[config.mk]
export PLATFORM = ihp-sg13g2
export DESIGN_NAME = bitplane_popcount_feeder
export DESIGN_NICKNAME = d
export VERILOG_FILES = /design/src/rtl/bitplane_popcount_feeder.sv
export SDC_FILE = /design/constraint.sdc
export NUM_CORES = 1
export LEC_CHECK = 0
export BUFFER_PORTS_ARGS = -buffer_cell sg13g2_buf_2
export CAP_MARGIN = 20
export CORE_ASPECT_RATIO = 1.4
export CORE_MARGIN = 22
export CORE_UTILIZATION = 30
export DETAILED_ROUTE_END_ITERATION = 12
export PLACE_DENSITY_LB_ADDON = 0.05
export RECOVER_POWER = 50
export REMOVE_ABC_BUFFERS = 1
export SKIP_LAST_GASP = 1
export SYNTH_ARGS = -nofsm -noshare
export SYNTH_HDL_FRONTEND = slang
export SYNTH_SLANG_ARGS = --single-unit
[constraint.sdc]
create_clock -name clk -period 5.8 [get_ports clk]
set_input_delay 0.87 -clock clk [delete_from_list [all_inputs] [get_ports clk]]
set_output_delay 0.87 -clock clk [all_outputs]
set_load 0.02 [all_outputs]
[src/rtl/bitplane_popcount_feeder.sv]
// bitplane_popcount_feeder: latches N IB-bit activations and emits, MSB plane first, popcount(w_reg & plane bits) per cycle.
// Ports: clk/rst (async, active-high); w_load/w_data load the weight row in IDLE; in_valid/in_ready/in_data accept one
// activation vector; partial_sum/ps_valid/ps_plane/ps_last stream one plane per cycle; skip_cnt counts all-zero planes.
// Optional macro ZERO_SKIP_EN: counts all-zero planes, holds partial_sum on them and flags them on ps_zero.
module bitplane_popcount_feeder #(
  parameter int N   = 16,
  parameter int IB  = 4,
  parameter int PSW = 5,
  parameter int PW  = 2
) (
  input  logic            clk,
  input  logic            rst,
  input  logic            w_load,
  input  logic [N-1:0]    w_data,
  input  logic            in_valid,
  output logic            in_ready,
  input  logic [N*IB-1:0] in_data,
  output logic [PSW-1:0]  partial_sum,
  output logic            ps_valid,
  output logic [PW-1:0]   ps_plane,
  output logic            ps_last,
`ifdef ZERO_SKIP_EN
  output logic            ps_zero,
`endif
  output logic [15:0]     skip_cnt
);
  typedef enum logic {IDLE, EMIT} state_t;
  state_t state, state_n;
  logic [N-1:0] w_reg, and_v;
  logic [N*IB-1:0] data_reg;
  logic [PW-1:0] plane;
  logic [PSW-1:0] pc;
  logic [IB-1:0] lane;
  always_ff @(posedge clk or posedge rst)
    if (rst) state <= IDLE;
    else state <= state_n;
  always_comb state_n = state == IDLE ? (in_valid ? EMIT : IDLE) : (plane == '0 ? IDLE : EMIT);
  always_comb in_ready = state == IDLE;
  always_comb begin
    and_v = '0;
    pc = '0;
    lane = '0;
    for (int i = 0; i < N; i++) begin
      lane = data_reg[i*IB +: IB];
      and_v[i] = w_reg[i] & lane[plane];
      pc = pc + PSW'(and_v[i]);
    end
  end
  always_ff @(posedge clk or posedge rst)
    if (rst) begin
      w_reg <= '0;
      data_reg <= '0;
      plane <= '0;
      partial_sum <= '0;
      ps_valid <= 1'b0;
      ps_plane <= '0;
      ps_last <= 1'b0;
`ifdef ZERO_SKIP_EN
      ps_zero <= 1'b0;
`endif
    end else if (state == IDLE) begin
      ps_valid <= 1'b0;
      ps_last <= 1'b0;
`ifdef ZERO_SKIP_EN
      ps_zero <= 1'b0;
`endif
      if (w_load) w_reg <= w_data;
      if (in_valid) begin
        data_reg <= in_data;
        plane <= PW'(IB - 1);
      end
    end else begin
      ps_valid <= 1'b1;
      ps_plane <= plane;
      ps_last <= plane == '0;
`ifdef ZERO_SKIP_EN
      ps_zero <= and_v == '0;
      if (and_v != '0) partial_sum <= pc;
`else
      partial_sum <= pc;
`endif
      if (plane != '0) plane <= plane - 1'b1;
    end
`ifdef ZERO_SKIP_EN
  always_ff @(posedge clk or posedge rst)
    if (rst) skip_cnt <= '0;
    else if (state == EMIT && and_v == '0 && skip_cnt != 16'hFFFF) skip_cnt <= skip_cnt + 1'b1;
`else
  assign skip_cnt = '0;
`endif
endmodule

[ihp-sg13g2_excerpts/config.mk]
# Some lines of ihp-sg13g2/config.mk
# A value set with ?= is a default, which the design's own settings replace.
export DONT_USE_CELLS += \
sg13g2_lgcp_1 \
sg13g2_sighold \
sg13g2_slgcp_1 \
sg13g2_dfrbp_2
export MIN_ROUTING_LAYER    ?= Metal2
export MAX_ROUTING_LAYER    ?= Metal5
[ihp-sg13g2_excerpts/tech.lef]
# Some lines of ihp-sg13g2/lef/sg13g2_tech.lef
LAYER Metal1
  TYPE ROUTING ;
  DIRECTION HORIZONTAL ;
  PITCH 0.42 ;
  WIDTH 0.16 ;
END Metal1
LAYER Metal2
  TYPE ROUTING ;
  DIRECTION VERTICAL ;
  PITCH 0.48 ;
  WIDTH 0.20 ;
END Metal2
LAYER Metal3
  TYPE ROUTING ;
  DIRECTION HORIZONTAL ;
  PITCH 0.42 ;
  WIDTH 0.20 ;
END Metal3
LAYER Metal4
  TYPE ROUTING ;
  DIRECTION VERTICAL ;
  PITCH 0.48 ;
  WIDTH 0.20 ;
END Metal4
LAYER Metal5
  TYPE ROUTING ;
  DIRECTION HORIZONTAL ;
  PITCH 0.42 ;
  WIDTH 0.20 ;
END Metal5
# Some lines of ihp-sg13g2/lef/sg13g2_stdcell.lef
SITE CoreSite
  CLASS CORE ;
  SIZE 0.48 BY 3.78 ;
END CoreSite
[ihp-sg13g2_excerpts/setRC.tcl]
# Some lines of ihp-sg13g2/setRC.tcl
# Resistance in kohm and capacitance in pF, per um of wire. Final timing uses extracted values instead.
set_layer_rc -layer Metal2 -resistance 2.53519E-03 -capacitance 1.69121E-04
set_layer_rc -layer Metal3 -resistance 1.54329E-03 -capacitance 1.82832E-04
set_layer_rc -layer Metal4 -resistance 6.31424E-04 -capacitance 1.66454E-04
set_layer_rc -layer Metal5 -resistance 6.84051E-04 -capacitance 8.57431E-05
set_wire_rc -signal -resistance 2.07259E-03 -capacitance 1.73072E-04
set_wire_rc -clock -resistance 2.48603E-03 -capacitance 1.44812E-04
[ihp-sg13g2_excerpts/cells.lib]
/* Parts of the Liberty data used for synthesis and timing (excerpt, values as in the source). It
   holds, for a selection of cell families, the type with the most total area after synthesis of the
   first run. It also covers part of the worst setup path after layout of the first run. Some of
   that path's arcs have their delay table, with only the index points near the path's slews and
   loads. Of an arc's conditions, only those that set its delay on the path are kept. Everything
   else is left out. */
/* ihp-sg13g2/lib/sg13g2_stdcell_typ_1p20V_25C.lib */
library (sg13g2_stdcell_typ_1p20V_25C) {
  delay_model : table_lookup;
  capacitive_load_unit (1,pf);
  leakage_power_unit : "1pW";
  time_unit : "1ns";
  voltage_unit : "1V";
  nom_temperature : 25;
  nom_voltage : 1.2;
  operating_conditions (sg13g2_stdcell_typ_1p20V_25C) {
    process : 1;
    temperature : 25;
    voltage : 1.2;
  }
  lu_table_template (TIMING_DELAY_7x7ds1) {
    variable_1 : input_net_transition;
    variable_2 : total_output_net_capacitance;
  }
  cell (sg13g2_a21o_1) {
    area : 12.7008;
    pin (X) {
      direction : "output";
      function : "((A1*A2)+B1)";
      timing () {
        related_pin : "B1";
        timing_sense : positive_unate;
        timing_type : combinational;
        when : "(A1 * !A2)";
        cell_rise (TIMING_DELAY_7x7ds1) {
          index_1 ("0.0186, 0.0966, 0.174");
          index_2 ("0.001, 0.0234");
          values ( \
            "0.0528939, 0.119182", \
            "0.0869486, 0.154797", \
            "0.1082, 0.178382" \
          );
        }
      }
    }
    pin (A1) {
      direction : "input";
      capacitance : 0.00271758;
      rise_capacitance : 0.00270998;
      fall_capacitance : 0.00272519;
    }
    pin (A2) {
      direction : "input";
      capacitance : 0.00280734;
      rise_capacitance : 0.00285139;
      fall_capacitance : 0.00276328;
    }
    pin (B1) {
      direction : "input";
      capacitance : 0.00263163;
      rise_capacitance : 0.00269596;
      fall_capacitance : 0.00256731;
    }
  }
  cell (sg13g2_and4_1) {
    area : 14.5152;
    pin (X) {
      direction : "output";
      function : "(A*B*C*D)";
      timing () {
        related_pin : "A";
        timing_sense : positive_unate;
        timing_type : combinational;
        cell_rise (TIMING_DELAY_7x7ds1) {
          index_1 ("0.174, 0.3294, 0.6408");
          index_2 ("0.001, 0.0234, 0.039");
          values ( \
            "0.168425, 0.252895, 0.298685", \
            "0.205512, 0.291996, 0.338017", \
            "0.258575, 0.351427, 0.397371" \
          );
        }
      }
    }
    pin (A) {
      direction : "input";
      capacitance : 0.00236977;
      rise_capacitance : 0.0023564;
      fall_capacitance : 0.00238314;
    }
    pin (B) {
      direction : "input";
      capacitance : 0.00249579;
      rise_capacitance : 0.00253026;
      fall_capacitance : 0.00246131;
    }
    pin (C) {
      direction : "input";
      capacitance : 0.00249119;
      rise_capacitance : 0.00253497;
      fall_capacitance : 0.00244741;
    }
    pin (D) {
      direction : "input";
      capacitance : 0.00249915;
      rise_capacitance : 0.00255237;
      fall_capacitance : 0.00244592;
    }
  }
  cell (sg13g2_buf_1) {
    area : 7.2576;
    cell_leakage_power : 110.317;
    pin (X) {
      direction : "output";
      function : "A";
    }
    pin (A) {
      direction : "input";
      capacitance : 0.00226339;
      rise_capacitance : 0.00229273;
      fall_capacitance : 0.00223405;
    }
  }
  cell (sg13g2_dfrbpq_1) {
    area : 48.9888;
    cell_leakage_power : 510.516;
    pin (Q) {
      direction : "output";
      function : "IQ";
    }
    pin (CLK) {
      direction : "input";
      capacitance : 0.00276968;
      rise_capacitance : 0.00296935;
      fall_capacitance : 0.00253673;
    }
    pin (D) {
      direction : "input";
      capacitance : 0.00141962;
      rise_capacitance : 0.00140953;
      fall_capacitance : 0.00142972;
    }
    pin (RESET_B) {
      direction : "input";
      capacitance : 0.00508666;
      rise_capacitance : 0.00509659;
      fall_capacitance : 0.00507838;
    }
    ff (IQ,IQN) {
      clear : "RESET_B'";
      clocked_on : "CLK";
      next_state : "D";
    }
  }
  cell (sg13g2_mux2_1) {
    area : 18.144;
    cell_leakage_power : 246.339;
    pin (X) {
      direction : "output";
      function : "(!S*A0)+(S*A1)";
    }
    pin (A0) {
      direction : "input";
      capacitance : 0.00278055;
      rise_capacitance : 0.00282301;
      fall_capacitance : 0.00273808;
    }
    pin (A1) {
      direction : "input";
      capacitance : 0.00288461;
      rise_capacitance : 0.0029269;
      fall_capacitance : 0.00284232;
    }
    pin (S) {
      direction : "input";
      capacitance : 0.00505031;
      rise_capacitance : 0.00509659;
      fall_capacitance : 0.00500403;
    }
  }
  cell (sg13g2_nand3_1) {
    area : 9.072;
    pin (Y) {
      direction : "output";
      function : "!(A*B*C)";
      timing () {
        related_pin : "A";
        timing_sense : negative_unate;
        timing_type : combinational;
        cell_fall (TIMING_DELAY_7x7ds1) {
          index_1 ("0.0966, 0.174, 0.3294, 0.6408");
          index_2 ("0.001, 0.0234, 0.039");
          values ( \
            "0.0694206, 0.217081, 0.310674", \
            "0.0856332, 0.252329, 0.347774", \
            "0.108146, 0.311207, 0.416124", \
            "0.140848, 0.401689, 0.527262" \
          );
        }
      }
    }
    pin (A) {
      direction : "input";
      capacitance : 0.00287977;
      rise_capacitance : 0.00291574;
      fall_capacitance : 0.0028438;
    }
    pin (B) {
      direction : "input";
      capacitance : 0.00300949;
      rise_capacitance : 0.00311491;
      fall_capacitance : 0.00290407;
    }
    pin (C) {
      direction : "input";
      capacitance : 0.00297917;
      rise_capacitance : 0.00310025;
      fall_capacitance : 0.00285809;
    }
  }
  cell (sg13g2_nor4_2) {
    area : 21.7728;
    pin (Y) {
      direction : "output";
      function : "!(A+B+C+D)";
      timing () {
        related_pin : "B";
        timing_sense : negative_unate;
        timing_type : combinational;
        cell_rise (TIMING_DELAY_7x7ds1) {
          index_1 ("0.0966, 0.174, 0.3294");
          index_2 ("0.001, 0.0468");
          values ( \
            "0.131772, 0.407908", \
            "0.148284, 0.429142", \
            "0.171035, 0.469407" \
          );
        }
      }
    }
    pin (A) {
      direction : "input";
      capacitance : 0.00575888;
      rise_capacitance : 0.00569235;
      fall_capacitance : 0.0058254;
    }
    pin (B) {
      direction : "input";
      capacitance : 0.00571716;
      rise_capacitance : 0.00569981;
      fall_capacitance : 0.0057345;
    }
    pin (C) {
      direction : "input";
      capacitance : 0.00567206;
      rise_capacitance : 0.00570015;
      fall_capacitance : 0.00564397;
    }
    pin (D) {
      direction : "input";
      capacitance : 0.00553397;
      rise_capacitance : 0.00571868;
      fall_capacitance : 0.00534926;
    }
  }
  cell (sg13g2_o21ai_1) {
    area : 9.072;
    pin (Y) {
      direction : "output";
      function : "!((A1+A2)*B1)";
      timing () {
        related_pin : "A2";
        timing_sense : negative_unate;
        timing_type : combinational;
        cell_rise (TIMING_DELAY_7x7ds1) {
          index_1 ("0.0186, 0.0966");
          index_2 ("0.0234, 0.039");
          values ( \
            "0.216364, 0.323736", \
            "0.251992, 0.359716" \
          );
        }
      }
    }
    pin (A1) {
      direction : "input";
      capacitance : 0.00337155;
      rise_capacitance : 0.00346418;
      fall_capacitance : 0.00327892;
    }
    pin (A2) {
      direction : "input";
      capacitance : 0.0033406;
      rise_capacitance : 0.00352754;
      fall_capacitance : 0.00315366;
    }
    pin (B1) {
      direction : "input";
      capacitance : 0.00320963;
      rise_capacitance : 0.00329962;
      fall_capacitance : 0.00311964;
    }
  }
}
After elaboration in Yosys (flattened, before gate mapping)
Index checks and enable logic that the tools add are counted.
- output and inout port bits: 26
- flip-flop bits (word level): 92
- word-level logic and storage cells: 89
- $lt $le $gt $ge: 1
- reductions and logical operators: 6
- $add $sub $neg: 16
- equality and inequality tests: 1
- bitwise gates (word level): 17
- muxes and demuxes: 40
- operator list (cell ; number):
    5-bit by 1-bit adder with 5-bit output ; 11
    1-bit binary-select mux with 2-bit select ; 16
    1-bit 2-to-1 mux ; 21
    1-bit bitwise AND ; 16
    2-bit 2-to-1 mux ; 3
    2-bit AND reduction ; 3
    4-bit by 1-bit adder with 5-bit output ; 1
    3-bit by 1-bit adder with 4-bit output ; 1
    2-bit nonzero test ; 2
    2-bit by 1-bit adder with 3-bit output ; 1
    2-bit by 3-bit < comparator with 1-bit output (second input constant) ; 1
    1-bit by 1-bit adder with 2-bit output ; 1
    2-bit logical NOT ; 1
    2-bit by 1-bit inequality test with 1-bit output (second input constant) ; 1
    2-bit by 1-bit subtractor with 2-bit output (second input constant) ; 1
    1-bit NOT ; 1

Longest topological paths before layout
Gate-level depths: netlist of the first run.
- word-level depth: 18
- mapped depth: 15
- depth with buffers taken out: 11

Least setup slack after synthesis of the first run
Ideal clock, no wire load.
- kind: register -> register
- from: reg plane[1]
- to: reg partial_sum[4]
- data arrival time: 1966 ps
- setup time: 118 ps
- period minus slack after synthesis: 2084 ps
- cell stages (with the launch flop): 15
- required time: 5682 ps
- slack: 3716 ps
- path buffers: 3
- cell sequence: dfrbpq_1 > buf_16 > mux2_1 > a22oi_1 > xnor2_1 > xnor2_1 > a21o_2 > buf_8 > and4_1 > or3_1 > buf_8 > a221oi_1 > nor4_2 > and4_1 > a21o_1
- longest elaborated chain between the ends: 18
- elaborated cells between the ends (all ways): 63
- RTL lines (what ; line ; text):
    start, declared ; 31 ; logic [PW-1:0] plane;
    start signal, assigned ; 70 ; plane <= PW'(IB - 1);
    start signal, assigned ; 82 ; if (plane != '0) plane <= plane - 1'b1;
    1-bit binary-select mux with 2-bit select ; 45 ; and_v[i] = w_reg[i] & lane[plane];
    1-bit 2-to-1 mux (implied by the code) ; 45 ;
    1-bit bitwise AND ; 45 ;
    1-bit by 1-bit adder with 2-bit output ; 46 ; pc = pc + PSW'(and_v[i]);
    2-bit by 1-bit adder with 3-bit output ; 46 ;
    3-bit by 1-bit adder with 4-bit output ; 46 ;
    4-bit by 1-bit adder with 5-bit output ; 46 ;
    5-bit by 1-bit adder with 5-bit output (10 in a row) ; 46 ;
    5-bit by 1-bit adder with 5-bit output * ; 46 ;
    end signal, assigned ; 80 ; partial_sum <= pc;
    end, declared ; 18 ; output logic [PSW-1:0] partial_sum,
Every way passes the cells marked *; elsewhere a longest branch is shown, timed or not. The select of a mux whose other input is x is not followed.
A chain may end at the register's enable or synchronous reset.

Final worst setup path of the first run
Ends and elaborated chain as after synthesis.

Use of the excerpt's cells after synthesis of the first run
- cells by type (cell type ; number ; area of all instances (sq um)):
    dfrbpq_1 ; 92 ; 4507.0
    mux2_1 ; 94 ; 1705.5
    buf_1 ; 27 ; 196.0
    o21ai_1 ; 9 ; 81.6
    a21o_1 ; 6 ; 76.2
    nand3_1 ; 7 ; 63.5
    and4_1 ; 3 ; 43.5
    nor4_2 ; 2 ; 43.5
    other types (28) ; 137 ; 1835.8
    all cells ; 377 ; 8552.7

Worst setup path after layout of the first run, arc by arc
Loads are pin plus wire capacitance. Wire resistance can move a delay away from a plain table lookup.
- kind: register -> register
- launch clock arrival: 0.2924 ns
- arc by arc (cell type ; timing arc ; transitions ; input wire delay (ns) ; input slew (ns) ; load capacitance (pF) ; cell delay (ns) ; output arrival (ns)):
    dfrbpq_1 ; CLK -> Q ; rise -> rise ; 0.0000 ; 0.0280 ; 0.0556 ; 0.3153 ; 0.6078
    buf_1 ; A -> X ; rise -> rise ; 0.0007 ; 0.2295 ; 0.0572 ; 0.2752 ; 0.8837
    mux2_1 ; S -> X ; rise -> fall ; 0.0017 ; 0.2374 ; 0.0042 ; 0.2150 ; 1.1004
    a22oi_1 ; A2 -> Y ; fall -> rise ; 0.0000 ; 0.0380 ; 0.0160 ; 0.1571 ; 1.2575
    a21oi_1 ; A2 -> Y ; rise -> fall ; 0.0002 ; 0.1680 ; 0.0033 ; 0.1020 ; 1.3598
    nor2_1 ; B -> Y ; fall -> rise ; 0.0000 ; 0.0620 ; 0.0201 ; 0.1666 ; 1.5264
    nand3_1 ; A -> Y ; rise -> fall ; 0.0003 ; 0.1815 ; 0.0125 ; 0.1728 ; 1.6995
    and4_1 ; A -> X ; fall -> fall ; 0.0001 ; 0.1440 ; 0.0133 ; 0.1458 ; 1.8454
    o21ai_1 ; A2 -> Y ; fall -> rise ; 0.0001 ; 0.0536 ; 0.0258 ; 0.2486 ; 2.0940
    a221oi_1 ; B2 -> Y ; rise -> fall ; 0.0004 ; 0.2793 ; 0.0121 ; 0.1851 ; 2.2795
    nor4_2 ; B -> Y ; fall -> rise ; 0.0001 ; 0.1322 ; 0.0136 ; 0.2160 ; 2.4956
    and4_1 ; A -> X ; rise -> rise ; 0.0001 ; 0.1759 ; 0.0088 ; 0.1984 ; 2.6941
    a21o_1 ; B1 -> X ; rise -> rise ; 0.0001 ; 0.0615 ; 0.0019 ; 0.0744 ; 2.7686
- data arrival time: 2.7686 ns
- required time: 5.9799 ns
- slack: 3.2112 ns

==> qor.txt, run 1 <==
pin count of the biggest net entering global routing - 17
final antenna-violating net count - 0
count leader, synth - mux2_1
cell area after synthesis - 8550 um2
Post-CTS Setup Inserts - 0
CTS H-tree depth - 4
clk_skew - 2.24 ps
CTS tree - built
CP cell instances - buf_1 -> mux2_1 -> a22oi_1 -> a21oi_1 -> nor2_1 -> nand3_1 -> and4_1 -> o21ai_1 -> a221oi_1 -> nor4_2 -> and4_1 -> a21o_1
most used cell, CP - and4_1
Crit path required time - 5980 ps
Slowest cell on crit path - dfrbpq_1
synth unique cells - 36
Synth Register Bits - 92
# resized after CTS - 0
die height - 244 um
Tapcells - 0
endpoints failing setup - 0
Compound-Gate Fraction of Synth Area - 4.45%
Residual DRC - 0
setup_tns - 0 ps
Hold Violations, Final - 0
Worst setup SP type - register
die area - 45500 um2
Yosys warnings - 1
RSZ-0062 raised after global routing - false
Metal3 WL - 8420 um
outcome - finished with violations
sequential-to-total area share from yosys stat - 52.7%
max-slew violation count - 0
post-synth top area share - 52.7%
clk root buf - buf_8
largest family of logic cells by synthesized area - multiplexers
Worst Setup End Kind - register
FMAX - 386 MHz
Slew @ Worst Pin - 430 ps
Hold-fix buffers, CTS - 0
share of cells above drive strength 1 - 21.1%
cts bufs inserted - 17
fraction of the mapped netlist area in simple logic gates - 9.38%
final-layout fill cell count - 1754
first-pass GRT wire length - 25700 um
CP peak stage delay - 320 ps
routed wl Metal4 - 111 um
WL final - 17200 um
Site Rows - 52
# port buffers - 93
estimated wirelength of the detail-placed design - 13800 um
HP Class - reg2reg
Mapped Avg Cell Area - 22.7 um2
Synth Instances - 377
area grow syn2layout - 17.5%
Metal2 Routed Length - 8700 um
DRT iter0 DRCs - 55
Nets - 585
crit path buf inv count - 1
vias per cell - 6.13
Max Buffers Root-to-Sink - 2
headroom to the max-slew limit - 82.8%
Clock Latency Late Sink - 290 ps
max-fanout violation count - 1
max cap viols - 0
Initial Util - 30.5%
vias in the first global route - 3531
failing checks - fanout limit
Vias - 3084
crit path time final - 2590 ps
R2R Setup Slk - 3210 ps
CTS Sinks - 92
CP Max Fanout - 8
post-synthesis mux area share - 25.3%
drt wl/cell - 34.2 um
gpl congestion - 0.517
Setup CP Type - reg2reg
Synth area leaders - dfrbpq_1 (53%), mux2_1 (20%), mux4_1 (5.3%), buf_1 (2.3%), xnor2_1 (2.2%)
antenna fix cells - 0
number of top-level pins - 110
xor/xnor share of the synthesized area - 2.55%
dominant synthesized flop cell - dfrbpq_1
Largest delay share family, worst path - simple AND/OR/NAND/NOR gates
GRT overflow - 0
DRT Pass-1 Iters - 4
total track usage - 5.28%
max FFs per register - 64
largest area contributor in the netlist - dfrbpq_1
Die W - 187 um
Final period util - 44.6%
Std-Cell Core Area - 28000 um2
Critical Path AT - 2770 ps
Post-synth top cells - mux2_1 (94), dfrbpq_1 (92), buf_1 (27)
initial antenna violation count - 0
worst hold slack - 301 ps
CTS clock-pin slew for the worst setup and hold paths - 30 ps
[final cells by class]
cell class                      instances  area, um2  share of cell area [%]
Multi-Input combinational cell        243       3560                    35.5
Timing Repair Buffer                  127       1070                    10.7
Clock inverter                          4       21.8                   0.217
Clock buffer                           17        749                    7.45
Inverter                                4       21.8                   0.217
Tie cell                               16        116                    1.16
Sequential cell                        92       4510                    44.8
[final timing paths]
path                                start             end  depth (start not counted)
max                              plane[1]  partial_sum[4]                         12
min                        partial_sum[0]  partial_sum[0]                          2
max reg2reg                      plane[1]  partial_sum[4]                         12
min reg2reg                partial_sum[0]  partial_sum[0]                          2
max in group asynchronous             rst  partial_sum[0]                          5
min in group asynchronous             rst    data_reg[37]                          3
[per-layer routing]
metal   vias to the layer above  global-route usage (%)  part of all wire [%]
Metal1                     1655                       -                     -
Metal2                     1411                    12.2                    50
Metal3                       18                    9.19                    49
Metal4                        0                       0                  0.64
Metal5                        -                       0                     0
[worst reg2reg max path, stage by stage, from the launching register on]
cell      delay [ps]
dfrbpq_1         320
buf_1            280
mux2_1           220
a22oi_1          160
a21oi_1          100
nor2_1           170
nand3_1          170
and4_1           150
o21ai_1          250
a221oi_1         190
nor4_2           220
and4_1           200
a21o_1            70
[cells by family after synthesis]
kind of cell           count (synthesis)
multiplexers                         106
buffers and inverters                 41
XOR/XNOR                              15
AND/OR/NAND/NOR                       86
other                                  1
flip-flops                            92
AO/OA/AOI/OAI                         36
[cell usage in the layout (no fill, tap or decap), drive strengths merged]
| cell | instances |
|---|---|
| a22oi | 9 |
| nor3 | 4 |
| dfrbpq | 92 |
| and4 | 3 |
| tielo | 16 |
| nand2 | 22 |
| a21o | 7 |
| o21ai | 9 |
| or3 | 1 |
| mux4 | 12 |
| nor4 | 6 |
| a21oi | 9 |
| buf | 144 |
| or4 | 1 |
| nand3b | 1 |
| nand4 | 2 |
| nand3 | 7 |
| nor2b | 8 |
| and2 | 10 |
| and3 | 1 |
| inv | 8 |
| nor2 | 12 |
| nand2b | 4 |
| mux2 | 94 |
| or2 | 4 |
| xnor2 | 13 |
| a221oi | 2 |
| xor2 | 2 |
[per-stage QoR]
| stage | instance area, um2 | utilization [%] | std cells | setup slack [ps] |
|---|---|---|---|---|
| 2_1_floorplan | 8210 | - | 355 | 2440 |
| 3_3_place_gp | 9300 | 33.2 | 482 | 3340 |
| 3_5_place_dp | 9300 | 33.2 | 482 | 3240 |
| 4_1_cts | 10100 | 35.9 | 503 | 3220 |
| 5_1_grt | 10100 | 35.9 | 503 | 2980 |
| 6_report | 10100 | 35.9 | 503 | 3210 |
Power of run 1 is not shown: default switching activity piles up to over one toggle a cycle in this logic, so the estimate is an artifact.
==> run 2, diff against run 1 <==
--- a/config.mk
+++ b/config.mk
@@ -5,6 +5,7 @@
 export SDC_FILE = /design/constraint.sdc
 export NUM_CORES = 1
 export LEC_CHECK = 0
+export ABC_AREA = 1
 export BUFFER_PORTS_ARGS = -buffer_cell sg13g2_buf_2
 export CAP_MARGIN = 20
 export CORE_ASPECT_RATIO = 1.4
==> constraint.sdc (replaced) <==
create_clock -name clk -period 2.4 [get_ports clk]
set_input_delay 0.36 -clock clk [delete_from_list [all_inputs] [get_ports clk]]
set_output_delay 0.36 -clock clk [all_outputs]
set_load 0.02 [all_outputs]
==> qor.txt, run 2 <==
most used cell, CP - nand2_2
Slew @ Worst Pin - 271 ps (-159 ps)
initial antenna violation count - 0 (unchanged)
DRT Pass-1 Iters - 5 (+1)
register area - 4510 um2 (about the same)
CP peak stage delay - 250 ps (-70 ps)
Metal3 WL - 8860 um (+5.3%)
die area - 47000 um2 (+3.3%)
crit path buf inv count - 2 (+1)
GRT overflow - 0 (unchanged)
share of cells above drive strength 1 - 24.5% (+3.5 points)
Worst Setup End Kind - register
CTS H-tree depth - 4 (unchanged)
worst slack at placement - 78.3 ps (-3160 ps)
routed wl Metal4 - 207 um (+86%)
Residual DRC - 0 (unchanged)
Clock Latency Late Sink - 300 ps (about the same)
endpoints failing setup - 0 (unchanged)
CTS Sinks - 92 (unchanged)
Tapcells - 0 (unchanged)
Largest delay share family, worst path - simple AND/OR/NAND/NOR gates
Final Instance Area - 10700 um2 (+6.4%)
FMAX - 454 MHz (+18%)
post-synth top area share - 50.6% (-2.1 points)
largest area contributor in the netlist - dfrbpq_1
Hold Violations, Final - 0 (unchanged)
CTS clock-pin slew for the worst setup and hold paths - 30 ps (about the same)
number of top-level pins - 110 (unchanged)
CP cell instances - buf_8 -> nor2_1 -> nor2b_2 -> nand2_2 -> a21oi_2 -> nand2_2 -> nand2_1 -> nand2b_1 -> nand2_2 -> nand2_1 -> nand3_1 -> buf_4 -> nand2_2 -> nand2_1 -> nand3_1 -> nand2_2 -> nand2_2 -> nand3_1 -> nand3_1 -> o21ai_1 -> nand2_1 -> nand2_2 -> nand2_2 -> a21oi_2
Yosys warnings - 1 (unchanged)
count leader, synth - dfrbpq_1
Vias - 3724 (+21%)
Setup CP Type - reg2reg
antenna fix cells - 0 (unchanged)
clk_skew - 3.05 ps (+0.809 ps)
worst hold slack - 237 ps (-63.5 ps)
max-fanout violation count - 1 (unchanged)
Worst setup SP type - register
sequential-to-total area share from yosys stat - 50.6% (-2.1 points)
Nets - 775 (+32%)
gpl congestion - 0.537 (+3.8%)
estimated wirelength of the detail-placed design - 15000 um (+9.0%)
die height - 248 um (+1.7%)
Placed Cells - 663 (+38%)
area of the multi-input gates - 3490 um2 (-2.0%)
Crit path required time - 2580 ps (-3400 ps)
pin count of the biggest net entering global routing - 17 (unchanged)
Synth area leaders - dfrbpq_1 (51%), mux2_1 (9.0%), a21oi_1 (6.8%), nand3_1 (4.1%), nor2_1 (3.9%)
DRT iter0 DRCs - 95 (+73%)
WL final - 18700 um (+8.8%)
Final period util - 91.8% (+47 points)
area grow syn2layout - 20.0%
dominant synthesized flop cell - dfrbpq_1
Post-DP Area - 9770 um2 (+5.0%)
Metal2 Routed Length - 9680 um (+11%)
CTS tree - built
Site Rows - 53 (+1.9%)
Die W - 190 um (+1.6%)
# port buffers - 93 (unchanged)
drt wl/cell - 27.0 um (-21%)
final antenna-violating net count - 0 (unchanged)
synth unique cells - 26 (-28%)
Max Buffers Root-to-Sink - 2 (unchanged)
Slowest cell on crit path - dfrbpq_2
clk root buf - buf_8
most common cell after layout, fill and taps aside - buf_2
final-layout fill cell count - 1924 (+9.7%)
Synth Instances - 542 (+44%)
HP Class - in2reg
cts bufs inserted - 17 (unchanged)
failing checks - fanout limit
max-slew violation count - 0 (unchanged)
first-pass GRT wire length - 28300 um (+10%)
Post-synth top cells - dfrbpq_1 (92), a21oi_1 (67), inv_1 (63)
outcome - finished with violations
Non-Filler Instances - 693 (+38%)
top sig layer - Metal4
crit path time final - 2200 ps (-386 ps)
total track usage - 5.49% (+0.21 points)
max FFs per register - 64 (unchanged)
max cap viols - 0 (unchanged)
Std-Cell Core Area - 29100 um2 (+4.0%)
headroom to the max-slew limit - 89.2% (+6.3 points)
vias in the first global route - 4137 (+17%)
Mapped Avg Cell Area - 16.4 um2 (-28%)
highest-count cells in the layout ignoring fill and taps - buf_2 (97), dfrbpq_1 (90), inv_1 (68)
final worst slack - 197 ps (-3010 ps)
vias per cell - 5.37 (-12%)
CP Max Fanout - 8 (unchanged)
Initial Util - 30.6% (+0.064 points)
Critical Path AT - 2380 ps (-390 ps)
Synth Register Bits - 92 (unchanged)
cell area after synthesis - 8910 um2 (+4.2%)
## run 2: cell types whose count changed after synthesis, moves of 12 or more
cell	delta
a21oi_1	+58
inv_1	+59
mux2_1	-50
mux4_1	-12
nand2_1	+26
nand2_2	+23
nand2b_1	+24
nand3_1	+33
nor2_1	+37
## run 2: area by class of cell
cell class / count / area share [%]
Sequential cell: 92 / 42.2
Multi-Input combinational cell: 341 / 32.7
Timing Repair Buffer: 156 / 13.2
Clock buffer: 17 / 7.01
Inverter: 67 / 3.67
Tie cell: 16 / 1.09
Clock inverter: 4 / 0.204
## run 2: path summary, 6_finish.rpt
check                            start             end  slack [ps]  cells past startpoint
hold / removal             in_data[62]    data_reg[62]         240                      3
setup / recovery              plane[0]  partial_sum[3]         200                     24
max in group asynchronous          rst        plane[0]        1260                      5
hold reg to reg               w_reg[2]        w_reg[2]         290                      2
setup reg to reg              plane[0]  partial_sum[3]         200                     24
min in group asynchronous          rst       w_reg[13]         480                      2
## run 2: what timing repair did
action,4_1_cts,5_1_grt
resized for setup,0,15
hold buffers,0,0
endpoints found under the hold margin,0,0
endpoints found under the setup margin,0,4
setup buffers,0,9
## run 2: cell families after synthesis
kind of cell              Yosys count  synth area share (%)
muxes                              44                  8.96
other                               1                0.0814
buffers and inverters             108                  10.4
AOI/OAI and AO/OA                  94                  10.1
and+or+nand+nor                   197                  18.9
xor gates and xnor gates            6                 0.977
DFF                                92                  50.6
## run 2: per-layer routing
metal | track usage, % | up-vias
Metal1 | - | 2086
Metal5 | 0 | -
Metal3 | 9.11 | 21
Metal2 | 13.3 | 1617
Metal4 | 0 | 0
## run 2: metrics by stage
| step | utilization (%) | TNS (ps) |
|---|---|---|
| 3_5_place_dp | 33.5 | 0 |
| 2_1_floorplan | - | 0 |
| 3_3_place_gp | 33.5 | 0 |
| 5_1_grt | 36.7 | -22.4 |
| 4_1_cts | 36.2 | 0 |
| 6_report | 36.7 | 0 |
## run 2: worst reg2reg max path: stages, from the launching register on
cell	delay, ps
dfrbpq_2	250
buf_8	110
nor2_1	50
nor2b_2	50
nand2_2	60
a21oi_2	80
nand2_2	80
nand2_1	50
nand2b_1	110
nand2_2	70
nand2_1	50
nand3_1	60
buf_4	100
nand2_2	60
nand2_1	40
nand3_1	150
nand2_2	70
nand2_2	50
nand3_1	60
nand3_1	110
o21ai_1	170
nand2_1	110
nand2_2	50
nand2_2	50
a21oi_2	50
Power of run 2 is left out for the same reason.
==> run 3, diff against run 2 <==
--- a/config.mk
+++ b/config.mk
@@ -10,8 +10,9 @@
 export CAP_MARGIN = 20
 export CORE_ASPECT_RATIO = 1.4
 export CORE_MARGIN = 22
-export CORE_UTILIZATION = 30
+export CORE_UTILIZATION = 56
 export DETAILED_ROUTE_END_ITERATION = 12
+export GPL_TIMING_DRIVEN = 0
 export PLACE_DENSITY_LB_ADDON = 0.05
 export RECOVER_POWER = 50
 export REMOVE_ABC_BUFFERS = 1
==> qor.txt, run 3 (synthesis gave the netlist of run 2 again) <==
outcome - finished with violations
failing checks - fanout limit
RSZ-0062 raised after global routing - true
final worst slack - 16.4 ps (-181 ps)
Slowest cell on crit path - dfrbpq_2
DRT Pass-1 Iters - 4 (-1)
max cap viols - 0 (unchanged)
Non-Filler Instances - 694 (+0.14%)
headroom to the max-slew limit - 90.6% (+1.4 points)
DRT iter0 DRCs - 178 (+87%)
Hold-fix buffers, CTS - 0 (unchanged)
CTS clock-pin slew for the worst setup and hold paths - 30 ps (about the same)
Post-DP Area - 9710 um2 (-0.58%)
max FFs per register - 64 (unchanged)
# port buffers - 93 (unchanged)
CTS Sinks - 92 (unchanged)
Metal2 Routed Length - 9810 um (+1.3%)
setup_tns - 0 ps (unchanged)
crit path buf inv count - 6 (+4)
Max Buffers Root-to-Sink - 2 (unchanged)
routed wl Metal4 - 294 um (+42%)
Crit path required time - 2570 ps (about the same)
FMAX - 420 MHz (-7.6%)
clk root buf - buf_8
Final Instance Area - 10900 um2 (+2.0%)
Residual DRC - 0 (unchanged)
final antenna-violating net count - 0 (unchanged)
Slew @ Worst Pin - 236 ps (-34.9 ps)
vias in the first global route - 3936 (-4.9%)
CTS H-tree depth - 4 (unchanged)
WL final - 17200 um (-8.5%)
CTS tree - built
Worst setup SP type - register
worst slack at placement - -820 ps (-898 ps)
gpl congestion - 0.537 (about the same)
total track usage - 8.21% (+2.7 points)
endpoints failing setup - 0 (unchanged)
first-pass GRT wire length - 25800 um (-8.8%)
Vias - 3806 (+2.2%)
Metal3 WL - 7050 um (-20%)
drt wl/cell - 24.7 um (-8.6%)
max-slew violation count - 0 (unchanged)
Placed Cells - 661 (-0.30%)
CP peak stage delay - 190 ps (-60 ps)
Tapcells - 0 (unchanged)
initial antenna violation count - 0 (unchanged)
pin count of the biggest net entering global routing - 17 (unchanged)
antenna fix cells - 0 (unchanged)
die area - 29100 um2 (-38%)
clk_skew - 5.05 ps (+2.00 ps)
Worst Setup End Kind - register
Critical Path AT - 2560 ps (+180 ps)
crit path time final - 2380 ps (+181 ps)
estimated wirelength of the detail-placed design - 13600 um (-9.8%)
Std-Cell Core Area - 15600 um2 (-46%)
Largest delay share family, worst path - simple AND/OR/NAND/NOR gates
area grow syn2layout - 22.3%
Setup CP Type - reg2reg
HP Class - in2reg
Final period util - 99.3% (+7.5 points)
die height - 193 um (-22%)
GRT overflow - 0 (unchanged)
Initial Util - 57.0% (+26 points)
most common cell after layout, fill and taps aside - buf_2
Hold Violations, Final - 0 (unchanged)
number of top-level pins - 110 (unchanged)
Site Rows - 39 (-26%)
vias per cell - 5.48 (+2.1%)
share of cells above drive strength 1 - 25.6% (+1.1 points)
Nets - 776 (+0.13%)
max-fanout violation count - 1 (unchanged)
R2R Setup Slk - 20 ps (-180 ps)
Die W - 151 um (-21%)
most used cell, CP - nand2_2
Clock Latency Late Sink - 300 ps (about the same)
CP Max Fanout - 3 (-5)
cts bufs inserted - 17 (unchanged)
highest-count cells in the layout ignoring fill and taps - buf_2 (95), dfrbpq_1 (90), inv_1 (66), a21oi_1 (66), buf_1 (49)
[run 3: layer usage]
layer,part of all wire (%),up-vias,GRT usage [%]
Metal2,57,1669,21.9
Metal4,1.7,0,0
Metal3,41,53,12.0
Metal5,0,-,0
Metal1,-,2084,-
[run 3: final timing paths]
kind / end / cells past startpoint / from
hold reg to reg: w_reg[3] / 2 / w_reg[3]
max in group asynchronous: data_reg[55] / 6 / rst
setup / recovery: partial_sum[2] / 25 / plane[0]
min in group asynchronous: partial_sum[1] / 4 / rst
setup reg to reg: partial_sum[2] / 25 / plane[0]
hold / removal: data_reg[58] / 3 / in_data[58]
[run 3: stage by stage]
step	hold slack (ps)	utilization (%)
3_3_place_gp	279	59.7
4_1_cts	216	68.2
2_1_floorplan	269	-
5_1_grt	223	69.7
6_report	239	69.7
3_5_place_dp	282	62.1
[run 3: final cells by class]
class	count	area, um2
Tie cell	16	116
Sequential cell	92	4510
Clock inverter	4	21.8
Fill cell	729	4740
Clock buffer	17	749
Inverter	67	396
Timing Repair Buffer	157	1610
Multi-Input combinational cell	341	3500
[run 3: worst register-to-register path: cells and delay by family (launching register included)]
family                 cells  stage delay (ps)
buffers and inverters      6              520
flip-flops                 1              190
XOR/XNOR                   1              120
AND/OR/NAND/NOR           16             1200
AO/OA/AOI/OAI              2              230
[run 3: timing repair]
item,4_1_cts,5_1_grt
hold endpoints to repair,0,0
setup buffers,6,7
setup endpoints to repair,5,4
resized for setup,28,18
pin swaps,11,17
Power of run 3 is left out for the same reason.
